## src/rtl/ds18b20_sched.sv

```systemverilog
// DS18B20 sample scheduler: paces driver resets, validates and converts readings,
// applies a hysteretic high-temperature alarm and tracks acquisition faults.
module ds18b20_sched #(
    parameter int unsigned CLK_HZ      = 12000000,
    parameter int unsigned SAMPLE_MS   = 1000,
    parameter int unsigned TIMEOUT_MS  = 1500,
    parameter int unsigned HYST_X10    = 20,
    parameter int unsigned FAULT_LIMIT = 3
) (
    input  logic        clk_in,
    input  logic        rst_n_in,
    input  logic        enable,
    input  logic        sample_now,
    input  logic [11:0] hi_thresh,
    input  logic [15:0] sensor_data,
    input  logic        sensor_data_en,
    output logic        sensor_rst_n,
    output logic [15:0] temp_raw,
    output logic [11:0] temp_x10,
    output logic        temp_valid,
    output logic        sample_err,
    output logic        alarm_hi,
    output logic        fault,
    output logic        busy,
    output logic [7:0]  err_cnt
);
    localparam int unsigned TICK_CYC = CLK_HZ / 1000;
    localparam int unsigned PW       = (TICK_CYC > 1) ? $clog2(TICK_CYC) : 1;
    localparam int unsigned SW       = $clog2(SAMPLE_MS + 1);
    localparam int unsigned TW       = $clog2(TIMEOUT_MS + 1);
    localparam int unsigned GAP      = 16;
    localparam int unsigned GW       = 5;
    localparam int unsigned CW       = 8;

    typedef enum logic [1:0] {
        ST_OFF  = 2'd0,
        ST_WAIT = 2'd1,
        ST_ACQ  = 2'd2,
        ST_CAPT = 2'd3
    } state_t;

    state_t          state_q, state_d;
    logic [PW-1:0]   presc_q, presc_d;
    logic [SW-1:0]   period_q, period_d;
    logic [TW-1:0]   tmo_q, tmo_d;
    logic [GW-1:0]   rst_low_q, rst_low_d;
    logic [CW-1:0]   consec_q, consec_d;
    logic [7:0]      err_cnt_q, err_cnt_d;
    logic [15:0]     temp_raw_q, temp_raw_d;
    logic [11:0]     temp_x10_q, temp_x10_d;
    logic            pending_q, pending_d;
    logic            data_en_q, data_en_d;
    logic            sensor_rst_n_q, sensor_rst_n_d;
    logic            busy_q, busy_d;
    logic            temp_valid_q, temp_valid_d;
    logic            sample_err_q, sample_err_d;
    logic            alarm_q, alarm_d;
    logic            fault_q, fault_d;

    logic            tick;
    logic            period_wrap;
    logic            take_ok;
    logic            take_err;
    logic            raw_ok;
    logic            alarm_new;
    logic [11:0]     x10_new;
    logic [CW-1:0]   consec_inc;
    logic signed [19:0] raw_sx;
    logic signed [13:0] x10_s, thr_s, thr_lo_s;

    // 1 ms prescaler and start-to-start period counter, both frozen at zero while disabled
    always_comb begin
        tick        = 1'b0;
        period_wrap = 1'b0;
        presc_d     = '0;
        period_d    = '0;
        if (enable) begin
            tick     = (presc_q == PW'(TICK_CYC - 1));
            presc_d  = tick ? '0 : presc_q + PW'(1);
            period_d = period_q;
            if (tick) begin
                if (period_q == SW'(SAMPLE_MS - 1)) begin
                    period_d    = '0;
                    period_wrap = 1'b1;
                end else begin
                    period_d = period_q + SW'(1);
                end
            end
        end
    end

    // Raw code check, floor-scaled conversion to 0.1 C and alarm hysteresis decision
    always_comb begin
        raw_sx    = {{4{sensor_data[15]}}, sensor_data};
        x10_new   = 12'((raw_sx * 20'sd10) >>> 4);
        raw_ok    = (sensor_data != 16'hFFFF) &&
                    ((sensor_data[15:11] == 5'h00) || (sensor_data[15:11] == 5'h1F));
        x10_s     = {{2{x10_new[11]}}, x10_new};
        thr_s     = {{2{hi_thresh[11]}}, hi_thresh};
        thr_lo_s  = thr_s - 14'(HYST_X10);
        alarm_new = alarm_q;
        if (x10_s >= thr_s) begin
            alarm_new = 1'b1;
        end else if (x10_s < thr_lo_s) begin
            alarm_new = 1'b0;
        end
    end

    // Scheduler FSM with sample acceptance and error bookkeeping
    always_comb begin
        state_d      = state_q;
        pending_d    = pending_q;
        tmo_d        = tmo_q;
        data_en_d    = sensor_data_en;
        temp_raw_d   = temp_raw_q;
        temp_x10_d   = temp_x10_q;
        alarm_d      = alarm_q;
        fault_d      = fault_q;
        consec_d     = consec_q;
        err_cnt_d    = err_cnt_q;
        temp_valid_d = 1'b0;
        sample_err_d = 1'b0;
        take_ok      = 1'b0;
        take_err     = 1'b0;
        consec_inc   = (consec_q == '1) ? consec_q : consec_q + CW'(1);
        rst_low_d    = sensor_rst_n_q ? '0 :
                       ((rst_low_q >= GW'(GAP)) ? rst_low_q : rst_low_q + GW'(1));

        if (period_wrap || sample_now) begin
            pending_d = 1'b1;
        end

        if (!enable) begin
            state_d   = ST_OFF;
            pending_d = 1'b0;
            tmo_d     = '0;
        end else begin
            case (state_q)
                ST_OFF: begin
                    state_d   = ST_WAIT;
                    pending_d = 1'b1;
                end
                ST_WAIT: begin
                    if (pending_q && (rst_low_q >= GW'(GAP))) begin
                        state_d   = ST_ACQ;
                        pending_d = period_wrap || sample_now;
                        tmo_d     = '0;
                    end
                end
                ST_ACQ: begin
                    if (tick) begin
                        tmo_d = tmo_q + TW'(1);
                    end
                    // a data edge takes precedence over a timeout in the same cycle
                    if (sensor_data_en && !data_en_q) begin
                        state_d  = ST_CAPT;
                        take_ok  = raw_ok;
                        take_err = !raw_ok;
                    end else if (tick && (tmo_q == TW'(TIMEOUT_MS - 1))) begin
                        state_d  = ST_WAIT;
                        take_err = 1'b1;
                    end
                end
                ST_CAPT: begin
                    state_d = ST_WAIT;
                end
                default: begin
                    state_d = ST_OFF;
                end
            endcase
        end

        if (take_ok) begin
            temp_raw_d   = sensor_data;
            temp_x10_d   = x10_new;
            alarm_d      = alarm_new;
            temp_valid_d = 1'b1;
            consec_d     = '0;
            fault_d      = 1'b0;
        end
        if (take_err) begin
            sample_err_d = 1'b1;
            err_cnt_d    = (err_cnt_q == 8'hFF) ? err_cnt_q : err_cnt_q + 8'd1;
            consec_d     = consec_inc;
            if (consec_inc >= CW'(FAULT_LIMIT)) begin
                fault_d = 1'b1;
            end
        end

        sensor_rst_n_d = (state_d == ST_ACQ);
        busy_d         = (state_d == ST_ACQ);
    end

    always_ff @(posedge clk_in or negedge rst_n_in) begin
        if (!rst_n_in) begin
            state_q        <= ST_OFF;
            presc_q        <= '0;
            period_q       <= '0;
            tmo_q          <= '0;
            rst_low_q      <= '0;
            consec_q       <= '0;
            err_cnt_q      <= '0;
            temp_raw_q     <= '0;
            temp_x10_q     <= '0;
            pending_q      <= 1'b0;
            data_en_q      <= 1'b0;
            sensor_rst_n_q <= 1'b0;
            busy_q         <= 1'b0;
            temp_valid_q   <= 1'b0;
            sample_err_q   <= 1'b0;
            alarm_q        <= 1'b0;
            fault_q        <= 1'b0;
        end else begin
            state_q        <= state_d;
            presc_q        <= presc_d;
            period_q       <= period_d;
            tmo_q          <= tmo_d;
            rst_low_q      <= rst_low_d;
            consec_q       <= consec_d;
            err_cnt_q      <= err_cnt_d;
            temp_raw_q     <= temp_raw_d;
            temp_x10_q     <= temp_x10_d;
            pending_q      <= pending_d;
            data_en_q      <= data_en_d;
            sensor_rst_n_q <= sensor_rst_n_d;
            busy_q         <= busy_d;
            temp_valid_q   <= temp_valid_d;
            sample_err_q   <= sample_err_d;
            alarm_q        <= alarm_d;
            fault_q        <= fault_d;
        end
    end

    assign sensor_rst_n = sensor_rst_n_q;
    assign busy         = busy_q;
    assign temp_raw     = temp_raw_q;
    assign temp_x10     = temp_x10_q;
    assign temp_valid   = temp_valid_q;
    assign sample_err   = sample_err_q;
    assign alarm_hi     = alarm_q;
    assign fault        = fault_q;
    assign err_cnt      = err_cnt_q;

endmodule

```

## config.mk

```make
export PLATFORM = asap7
export DESIGN_NAME = ds18b20_sched
export DESIGN_NICKNAME = d
export VERILOG_FILES = /design/src/rtl/ds18b20_sched.sv
export SDC_FILE = /design/constraint.sdc
export NUM_CORES = 1
export LEC_CHECK = 0
export ABC_AREA = 1
export BUFFER_PORTS_ARGS = -buffer_cell BUFx2_ASAP7_75t_R
export CAP_MARGIN = 20
export CORE_MARGIN = 1
export CORE_UTILIZATION = 30
export CORNER = TC
export CTS_BUF_LIST = BUFx16f_ASAP7_75t_R
export DETAILED_ROUTE_END_ITERATION = 10
export SLEW_MARGIN = 20
export SYNTH_ARGS = -nofsm -noshare
export SYNTH_HDL_FRONTEND = slang
export SYNTH_SLANG_ARGS = --single-unit
```

## constraint.sdc

```tcl
# times in ps, capacitances in fF
create_clock -name clk_in -period 435 [get_ports clk_in]
set_clock_uncertainty 20 [all_clocks]
set_input_delay 43.5 -clock clk_in [delete_from_list [all_inputs] [get_ports clk_in]]
set_output_delay 43.5 -clock clk_in [all_outputs]
set_load 2 [all_outputs]
```

==> flow_summary.json, run 1 <==
{
  "hold_violations": 0,
  "numClockSinks": 93,
  "dieArea_um2": 407,
  "final_layout_size_suffix_gt1_frac": 0.270,
  "core-area_um2": 328,
  "cts.path.max_buffers": 2,
  "synth_area_leader_cell": "DFFASRHQNx1",
  "cts_tree": "built",
  "final_common_cell": "INVx1",
  "rsz0062_at_grt": "no",
  "p_per_area_nw_per_um2": 6120,
  "dp.cells": 1115,
  "clkTransAtPathRegs_ps": 13,
  "synthCells": 782,
  "drv_cap": 0,
  "synth_ff_type": "DFFASRHQNx1",
  "antenna_cells": 0,
  "wl_m2_um": 828,
  "startpoint_type": "flip-flop",
  "gr-total-overflow": 0,
  "postLayoutCellArea_um2": 120,
  "cp-startpoint": "presc_q[0]$_DFF_PN0_",
  "grt_pass1_wl_mm": 3.17,
  "path_class": "reg2reg",
  "synth_warnings": 1,
  "m4_length_um": 104,
  "synth.avg_cell_area_um2": 0.127,
  "hold_class": "in2reg",
  "cts_made_buffers": 9,
  "placement_rows": 67,
  "slew_headroom": 0.406,
  "grt_max_degree": 61,
  "synth-seq-area-share": 0.355,
  "grt_util_all_layers": 0.0596,
  "cts_root_buffer": "BUFx16f",
  "async_flop_share": 1.00,
  "crit_path_end_kind": "flip-flop",
  "firstDrtPassIters": 2,
  "die_y_um": 20.2,
  "run_status": "complete, no violations",
  "synth_area_um2": 99.2,
  "drt_wl_total_mm": 1.93,
  "worstRegToRegCells": 11,
  "worstReg2RegStart": "presc_q[0]$_DFF_PN0_",
  "synth_top_area_frac": 0.355,
  "io_buffers": 74,
  "m3_length_um": 944,
  "ys_types": 39,
  "final_cells": 1137,
  "regToRegEndpoint": "err_cnt[5]$_DFFE_PN0P_",
  "setup.worst_path.end": "err_cnt[5]$_DFFE_PN0P_",
  "die_w_um": 20.2,
  "vdd_drop_max_uv": 2280,
  "place_area_um2": 115,
  "cts_resized": 0,
  "vias": 6900,
  "wl_per_cell_um": 1.69,
  "mostFrequentLayoutCells": "INVx1, DFFASRHQNx1, TIEHIx1, NOR2x1, BUFx2",
  "leakage_nw": 90.9,
  "htree_num_levels": 3,
  "grt_pass1_vias": 6627,
  "nets": 1035,
  "fin_crit_ps": 409,
  "critPathArrivalTime_ps": 414,
  "initial_utilization": 0.302,
  "worstMarginPinSlew_ps": 190,
  "slew_violations": 0,
  "syn_to_final_growth_pct": 20.6,
  "synth_seq_cells": 93,
  "synth.area.top_cells": "DFFASRHQNx1, NOR2x1, OAI21x1",
  "drtAntennaViolNets": 0,
  "ioPinCount": 75,
  "report.final.setup_viol": 0,
  "rrSetupSlack_ps": 26,
  "finalSetupTns_ps": 0,
  "clock_latency_ps": 49,
  "period_share": 0.941,
  "crit_fanout": 7,
  "fmax_mhz": 2440,
  "drc": 0,
  "drt-initial-drc-count": 132,
  "dpl.hpwl_mm": 1.56,
  "cp.required_ps": 440,
  "place_congestion": 0.555,
  "via_per_inst": 6.07
}
==> routing by layer <==
metal / track usage / part of all wire / vias up
M1: - / - / 2810
M2: 0.140 / 0.43 / 3822
M3: 0.121 / 0.49 / 215
M4: 0.0153 / 0.054 / 53
M5: 0.0144 / 0.026 / 0
M6: 0 / 0 / 0
M7: 0 / 0 / -
==> report_power, final <==
part | total, mW | switching [mW] | internal (mW)
combinational | 0.260 | 0.148 | 0.112
clock | 0.261 | 0.111 | 0.150
sequential | 0.211 | 0.0137 | 0.198
==> flip-flops by register name (all words and copies together), names as in the netlist, 2 cells and up <==
signal	cells
period_q	10
consec_q	8
temp_x10	12
rst_low_q	5
err_cnt	8
temp_raw	16
presc_q	14
state_q	2
tmo_q	11
==> cell usage after synthesis (2+ instances only) <==
cell / count
AND2x2: 34
AND2x4: 3
AND3x1: 32
AND4x1: 3
AND5x1: 3
AO21x1: 54
AO22x1: 6
AO32x1: 6
AOI21x1: 40
AOI22x1: 2
BUFx2: 12
BUFx6f: 3
DFFASRHQNx1: 93
FAx1: 4
INVx1: 147
INVx2: 2
NAND2x1: 75
NAND2x2: 10
NAND3x1: 12
NOR2x1: 80
NOR2x2: 4
NOR3x1: 6
OA211x2: 3
OA21x2: 19
OAI21x1: 59
OAI22x1: 3
OR2x2: 6
OR3x1: 9
OR4x1: 2
XNOR2x2: 9
XOR2x2: 33
==> repair_timing <==
item,4_1_cts,5_1_grt
setup buffers,1,2
hold buffers,3,0
endpoints found under the hold margin,2,0
pin swaps,1,2
setup endpoints to repair,1,1
==> worst min path at each step <==
stage	to	cells after the start	start
6_report	temp_raw[1]$_DFFE_PN0P_	2	sensor_data[1]
5_1_grt	temp_raw[1]$_DFFE_PN0P_	2	sensor_data[1]
4_1_cts	temp_raw[1]$_DFFE_PN0P_	2	sensor_data[1]
3_5_place_dp	data_en_q$_DFF_PN0_	1	sensor_data_en
3_3_place_gp	data_en_q$_DFF_PN0_	1	sensor_data_en
2_1_floorplan	alarm_hi$_DFFE_PN0P_	0	rst_n_in
==> worst max-delay path, stage by stage (launching register included) <==
cell,delay (ps)
DFFASRHQNx1,69
NOR2x1,24
AND3x2,40
AND2x4,25
AND3x1,40
AND2x4,30
NAND2x2,11
NAND2x2,14
NAND2x2,18
NOR2x2,22
OAI21x1,41
OAI21x1,24
==> per-stage QoR <==
step	setup WS (ps)	total power, mW	util	hold slack (ps)
after CTS	8.16	0.738	0.364	1.03
after global placement	-48.8	0.473	0.352	32.9
after detailed placement	-54.1	0.474	0.352	33.1
after global routing	8.92	0.762	0.365	5.34
final	25.9	0.733	0.365	4.05
after floorplan	13.7	0.419	-	2.34
==> final cells by class <==
type | count | area (um^2)
clock buffer | 9 | 2.89
clock inverter | 7 | 0.816
fill | 1622 | 209
inverter | 150 | 6.62
multi-input combinational | 520 | 55.6
sequential | 93 | 35.3
tap | 134 | 3.91
tie | 93 | 4.07
timing repair buffer | 131 | 10.5
==> cells by family after synthesis <==
group,share of synthesized area
xor gates and xnor gates,0.0697
and+or+nand+nor,0.273
buffers and inverters,0.0838
adders and majority gates,0.00823
DFF,0.355
AOI/OAI and AO/OA,0.209
other,0.000441
(Power assumes the default switching activity.)
==> inputs of run 2 (changes only) <==
==> constraint.sdc (replaced) <==
# times in ps, capacitances in fF
create_clock -name clk_in -period 435 [get_ports clk_in]
set_clock_uncertainty 20 [all_clocks]
set_input_delay 0 -clock clk_in [delete_from_list [all_inputs] [get_ports clk_in]]
set_output_delay 0 -clock clk_in [all_outputs]
set_load 2 [all_outputs]
==> run 2 against run 1 <==
Cell area increased by 0.32%. Worst hold slack got worse by 4.2 ps. The flow now finishes with violations (hold timing). Clock power is essentially flat. Combinational power decreased by 3%. Register-to-register slack got worse by 5 ps.
==> flow_summary.json, run 2 (same netlist as run 1, synthesis figures left out) <==
{
  "io_buffers": 74,
  "cts.path.max_buffers": 2,
  "fmax_mhz": 2390,
  "hold_violations": 1,
  "drtAntennaViolNets": 0,
  "drt-initial-drc-count": 122,
  "htree_num_levels": 3,
  "placement_rows": 67,
  "rrSetupSlack_ps": 21,
  "crit_fanout": 4,
  "cp.required_ps": 443,
  "period_share": 0.963,
  "grt_util_all_layers": 0.0600,
  "grt_max_degree": 66,
  "worstMarginPinSlew_ps": 160,
  "violations": "hold timing",
  "dpl.hpwl_mm": 1.55,
  "mostFrequentLayoutCells": "INVx1, BUFx2, DFFASRHQNx1, TIEHIx1, NOR2x1",
  "m3_length_um": 993,
  "syn_to_final_growth_pct": 21.0,
  "rsz0062_at_grt": "no",
  "report.final.setup_viol": 0,
  "clkTransAtPathRegs_ps": 13,
  "wl_m2_um": 804,
  "fin_crit_ps": 419,
  "place_ws_ps": -47.5,
  "regToRegEndpoint": "tmo_q[5]$_DFFE_PN0P_",
  "wl_per_cell_um": 1.71,
  "worstRegToRegCells": 11,
  "slew_violations": 0,
  "seqCellArea_um2": 35.3,
  "drt_wl_total_mm": 1.97,
  "hold_class": "in2async",
  "critPathArrivalTime_ps": 427,
  "p_per_area_nw_per_um2": 6030,
  "die_w_um": 20.2,
  "initial_utilization": 0.302,
  "path_class": "in2reg",
  "postLayoutCellArea_um2": 120,
  "gr-total-overflow": 0,
  "timing.final.ws_setup_ps": 15.9,
  "vdd_drop_max_uv": 2330,
  "cts_tree": "built",
  "routed.top_layer": "M5",
  "vias": 7050,
  "fill_cells": 1653,
  "multiInputGateArea_um2": 55.6,
  "antenna_cells": 0,
  "final_cells": 1149,
  "crit_path_end_kind": "flip-flop",
  "via_per_inst": 6.14,
  "post-route-util": 0.366,
  "die_y_um": 20.2,
  "worstReg2RegStart": "presc_q[0]$_DFF_PN0_",
  "numClockSinks": 93,
  "grt_pass1_vias": 6729,
  "leakage_nw": 89.9,
  "startpoint_type": "input pin",
  "core-area_um2": 328,
  "drv_cap": 0,
  "firstDrtPassIters": 4,
  "nets": 1047,
  "run_status": "finished, violations left",
  "hold_ws_ps": -0.196,
  "largest_reg_flops": 16,
  "finalSetupTns_ps": 0,
  "final_common_cell": "INVx1",
  "slew_headroom": 0.501,
  "ioPinCount": 75,
  "final_layout_size_suffix_gt1_frac": 0.280,
  "drc": 0,
  "clock_latency_ps": 49,
  "power.total_mw": 0.724,
  "dp.cells": 1081,
  "dieArea_um2": 407,
  "place_area_um2": 112,
  "grt_pass1_wl_mm": 3.19,
  "m4_length_um": 124,
  "cts_root_buffer": "BUFx16f",
  "place_congestion": 0.538,
  "cts_made_buffers": 9
}
-- run 2: cell count changes in the layout (fill, tap and decap cells not counted), sizes merged --
cell / change
BUF: +12
-- run 2: cell type report --
| cell class | instances | area share |
|---|---|---|
| multi-input combinational | 520 | 0.463 |
| sequential | 93 | 0.294 |
| timing repair buffer | 143 | 0.0910 |
| inverter | 150 | 0.0551 |
| tie | 93 | 0.0339 |
| tap | 134 | 0.0325 |
| clock buffer | 9 | 0.0240 |
| clock inverter | 7 | 0.00668 |
-- run 2: where the power goes --
group	internal [mW]	leakage, nW	total, mW	switching [mW]
Clock	0.149	5.28	0.259	0.109
Sequential	0.198	14.8	0.212	0.0139
Combinational	0.107	69.8	0.253	0.147
Total	0.454	89.9	0.724	0.270
-- run 2: worst max-delay path: stages --
cell,delay [ps]
BUFx2,15
BUFx2,20
AND2x2,25
FAx1,124
OAI21x1,48
AO21x1,44
INVx1,23
AOI21x1,25
NOR2x2,19
NAND2x1,22
OAI21x1,18
NOR3x1,14
OAI21x1,14
NAND2x2,13
-- run 2: how the worst max path moves through the flow --
| stage | depth (start not counted) | end | startpoint |
|---|---|---|---|
| final | 14 | alarm_hi$_DFFE_PN0P_ | sensor_data[9] |
| after global routing | 13 | alarm_hi$_DFFE_PN0P_ | sensor_data[7] |
| after CTS | 14 | alarm_hi$_DFFE_PN0P_ | sensor_data[5] |
| after detailed placement | 14 | alarm_hi$_DFFE_PN0P_ | sensor_data[3] |
| after global placement | 14 | alarm_hi$_DFFE_PN0P_ | sensor_data[5] |
| after floorplan | 12 | err_cnt[1]$_DFFE_PN0P_ | presc_q[0]$_DFF_PN0_ |
-- run 2: timing repair --
action / in CTS / in global routing
setup buffers: 0 / 5
hold buffers: 47 / 0
endpoints found under the hold margin: 95 / 0
endpoints found under the setup margin: 0 / 1
-- run 2: layer usage --
metal,vias up,track usage
M1,2834,-
M2,3910,0.136
M3,256,0.125
M4,50,0.0165
M5,0,0.0135
M6,0,0
M7,-,0
==> inputs of run 3 (changes only) <==
--- a/config.mk
+++ b/config.mk
@@ -8,11 +8,11 @@
 export ABC_AREA = 1
 export BUFFER_PORTS_ARGS = -buffer_cell BUFx2_ASAP7_75t_R
 export CAP_MARGIN = 20
-export CORE_MARGIN = 1
 export CORE_UTILIZATION = 30
 export CORNER = TC
 export CTS_BUF_LIST = BUFx16f_ASAP7_75t_R
 export DETAILED_ROUTE_END_ITERATION = 10
+export SETUP_SLACK_MARGIN = 50.0
 export SLEW_MARGIN = 20
 export SYNTH_ARGS = -nofsm -noshare
 export SYNTH_HDL_FRONTEND = slang
==> run 3 against run 2 <==
The run now ends clean. Highest routed layer unchanged. Combinational power up 4%. Power up 1.3%. Critical path depth up 4. Clock power about the same. Sequential share of layout area down 0.69 points. Cell area up 2.4%. Via count up 0.71%.
==> flow_summary.json, run 3 (same netlist as run 1, synthesis figures left out) <==
{
  "run_status": "complete, no violations",
  "worstRegToRegCells": 12,
  "critPathArrivalTime_ps": 386,
  "cts_root_buffer": "BUFx16f",
  "drt-initial-drc-count": 146,
  "initial_utilization": 0.302,
  "io_buffers": 74,
  "seqCellArea_um2": 35.3,
  "vdd_drop_max_uv": 2300,
  "post-route-util": 0.375,
  "dieArea_um2": 407,
  "path_depth": 18,
  "grt_pass1_wl_mm": 3.30,
  "ioPinCount": 75,
  "drv_cap": 0,
  "place_ws_ps": -50.8,
  "path_class": "in2reg",
  "multiInputGateArea_um2": 56.0,
  "hold_violations": 0,
  "drtAntennaViolNets": 0,
  "path_common_cell": "OAI21x1",
  "htree_num_levels": 3,
  "drc": 0,
  "min_to": "pending_q$_DFF_PN0_",
  "whs_path_depth": 6,
  "core-area_um2": 328,
  "p_per_area_nw_per_um2": 5970,
  "cts_tree": "built",
  "cts_made_buffers": 9,
  "crit_family": "compound AO/OA/AOI/OAI gates",
  "leakage_nw": 95.3,
  "final_layout_size_suffix_gt1_frac": 0.301,
  "largest_reg_flops": 16,
  "min-delay-start": "sample_now",
  "wl_per_cell_um": 1.70,
  "grt_util_all_layers": 0.0620,
  "drt_wl_total_mm": 2.01,
  "grt_pass1_vias": 6746,
  "dpl.hpwl_mm": 1.57,
  "period_share": 0.868,
  "cts.path.max_buffers": 2,
  "slew_violations": 0,
  "placement_rows": 67,
  "report.final.setup_viol": 0,
  "slew_headroom": 0.611,
  "fmax_mhz": 2650,
  "timing.final.ws_setup_ps": 57.3,
  "rsz0062_at_grt": "yes",
  "crit_fanout": 7,
  "clock_latency_ps": 50,
  "nets": 1077,
  "via_per_inst": 6.02,
  "vias": 7100,
  "cpPeakStageDelay_ps": 64,
  "numClockSinks": 93,
  "worstReg2RegStart": "presc_q[6]$_DFF_PN0_",
  "crit_path_end_kind": "flip-flop",
  "cp.required_ps": 443,
  "regToRegEndpoint": "err_cnt[0]$_DFFE_PN0P_",
  "worstMarginPinSlew_ps": 124,
  "final_common_cell": "INVx1",
  "firstDrtPassIters": 2,
  "rrSetupSlack_ps": 59,
  "gr-total-overflow": 0,
  "crit_buf_inv": 3,
  "syn_to_final_growth_pct": 23.9,
  "crit_chain": "BUFx2 > BUFx3 > XNOR2x2 > NOR2x2 > FAx1 > BUFx3 > OA21x2 > OAI21x1 > AOI21x1 > OAI21x1 > NOR2x1 > OAI21x1 > NAND2x1 > AOI21x1 > OAI21x1 > NOR3x1 > OAI21x1 > NAND2x2",
  "fill_cells": 1712,
  "place_congestion": 0.548,
  "grt_max_degree": 63,
  "startpoint_type": "input pin",
  "die_y_um": 20.2,
  "critPathSlowestCell": "FAx1",
  "hold_class": "in2reg",
  "antenna_cells": 0,
  "die_w_um": 20.2,
  "fin_crit_ps": 378,
  "mostFrequentLayoutCells": "INVx1, BUFx2, DFFASRHQNx1, TIEHIx1, NOR2x1",
  "clkTransAtPathRegs_ps": 13
}
run 3: report_power, final:
part / switching (mW) / internal [mW]
Sequential: 0.0132 / 0.198
Clock: 0.109 / 0.149
Combinational: 0.150 / 0.113
run 3: layout make-up:
class	count	share of cell area
flip-flops and latches	93	0.287
repair buffers	172	0.109
multi-input cells	521	0.455
clock buffers	9	0.0235
well taps	134	0.0318
clock inverters	7	0.00652
inverters	150	0.0540
tie cells	93	0.0331
run 3: worst max-delay path by stage:
stage / to / slack (ps) / startpoint
global placement: alarm_hi$_DFFE_PN0P_ / -45 / sensor_data[5]
global route: alarm_hi$_DFFE_PN0P_ / 44 / sensor_data[3]
CTS: alarm_hi$_DFFE_PN0P_ / 43 / sensor_data[3]
detailed placement: alarm_hi$_DFFE_PN0P_ / -51 / sensor_data[5]
floorplan: tmo_q[5]$_DFFE_PN0P_ / 50 / presc_q[7]$_DFF_PN0_
finish: alarm_hi$_DFFE_PN0P_ / 57 / sensor_data[3]
run 3: what timing repair did:
action | CTS | global route
hold endpoints to repair | 92 | 0
hold buffers | 53 | 0
gates cloned | 1 | 0
setup buffers | 7 | 19
pin swaps | 3 | 9
endpoints found under the setup margin | 23 | 14
run 3: worst reg2reg max path: cells and delay by family (launching register included):
kind                   cells  stage delay (ps)
buffers and inverters      1               24
AND/OR/NAND/NOR            9              212
flip-flops                 1               65
XOR/XNOR                   1               14
AO/OA/AOI/OAI              1               20
run 3: metrics by stage:
stage	instances	hold slack, ps	setup TNS [ps]	total power [mW]	area (um^2)
2_1_floorplan	874	-41.2	0	0.419	103
3_3_place_gp	1083	-9.35	-44.9	0.462	113
3_5_place_dp	1083	-9.58	-50.8	0.463	113
4_1_cts	1160	0.871	0	0.735	121
5_1_grt	1179	4.33	0	0.763	123
6_report	1179	2.90	0	0.734	123
run 3: metal layers:
layer	routed length (um)	global-route usage	vias up
M1	-	-	2894
M2	840	0.146	3928
M3	1020	0.127	226
M4	100	0.0134	52
M5	47	0.0147	0
M6	0	0	0
M7	0	0	-
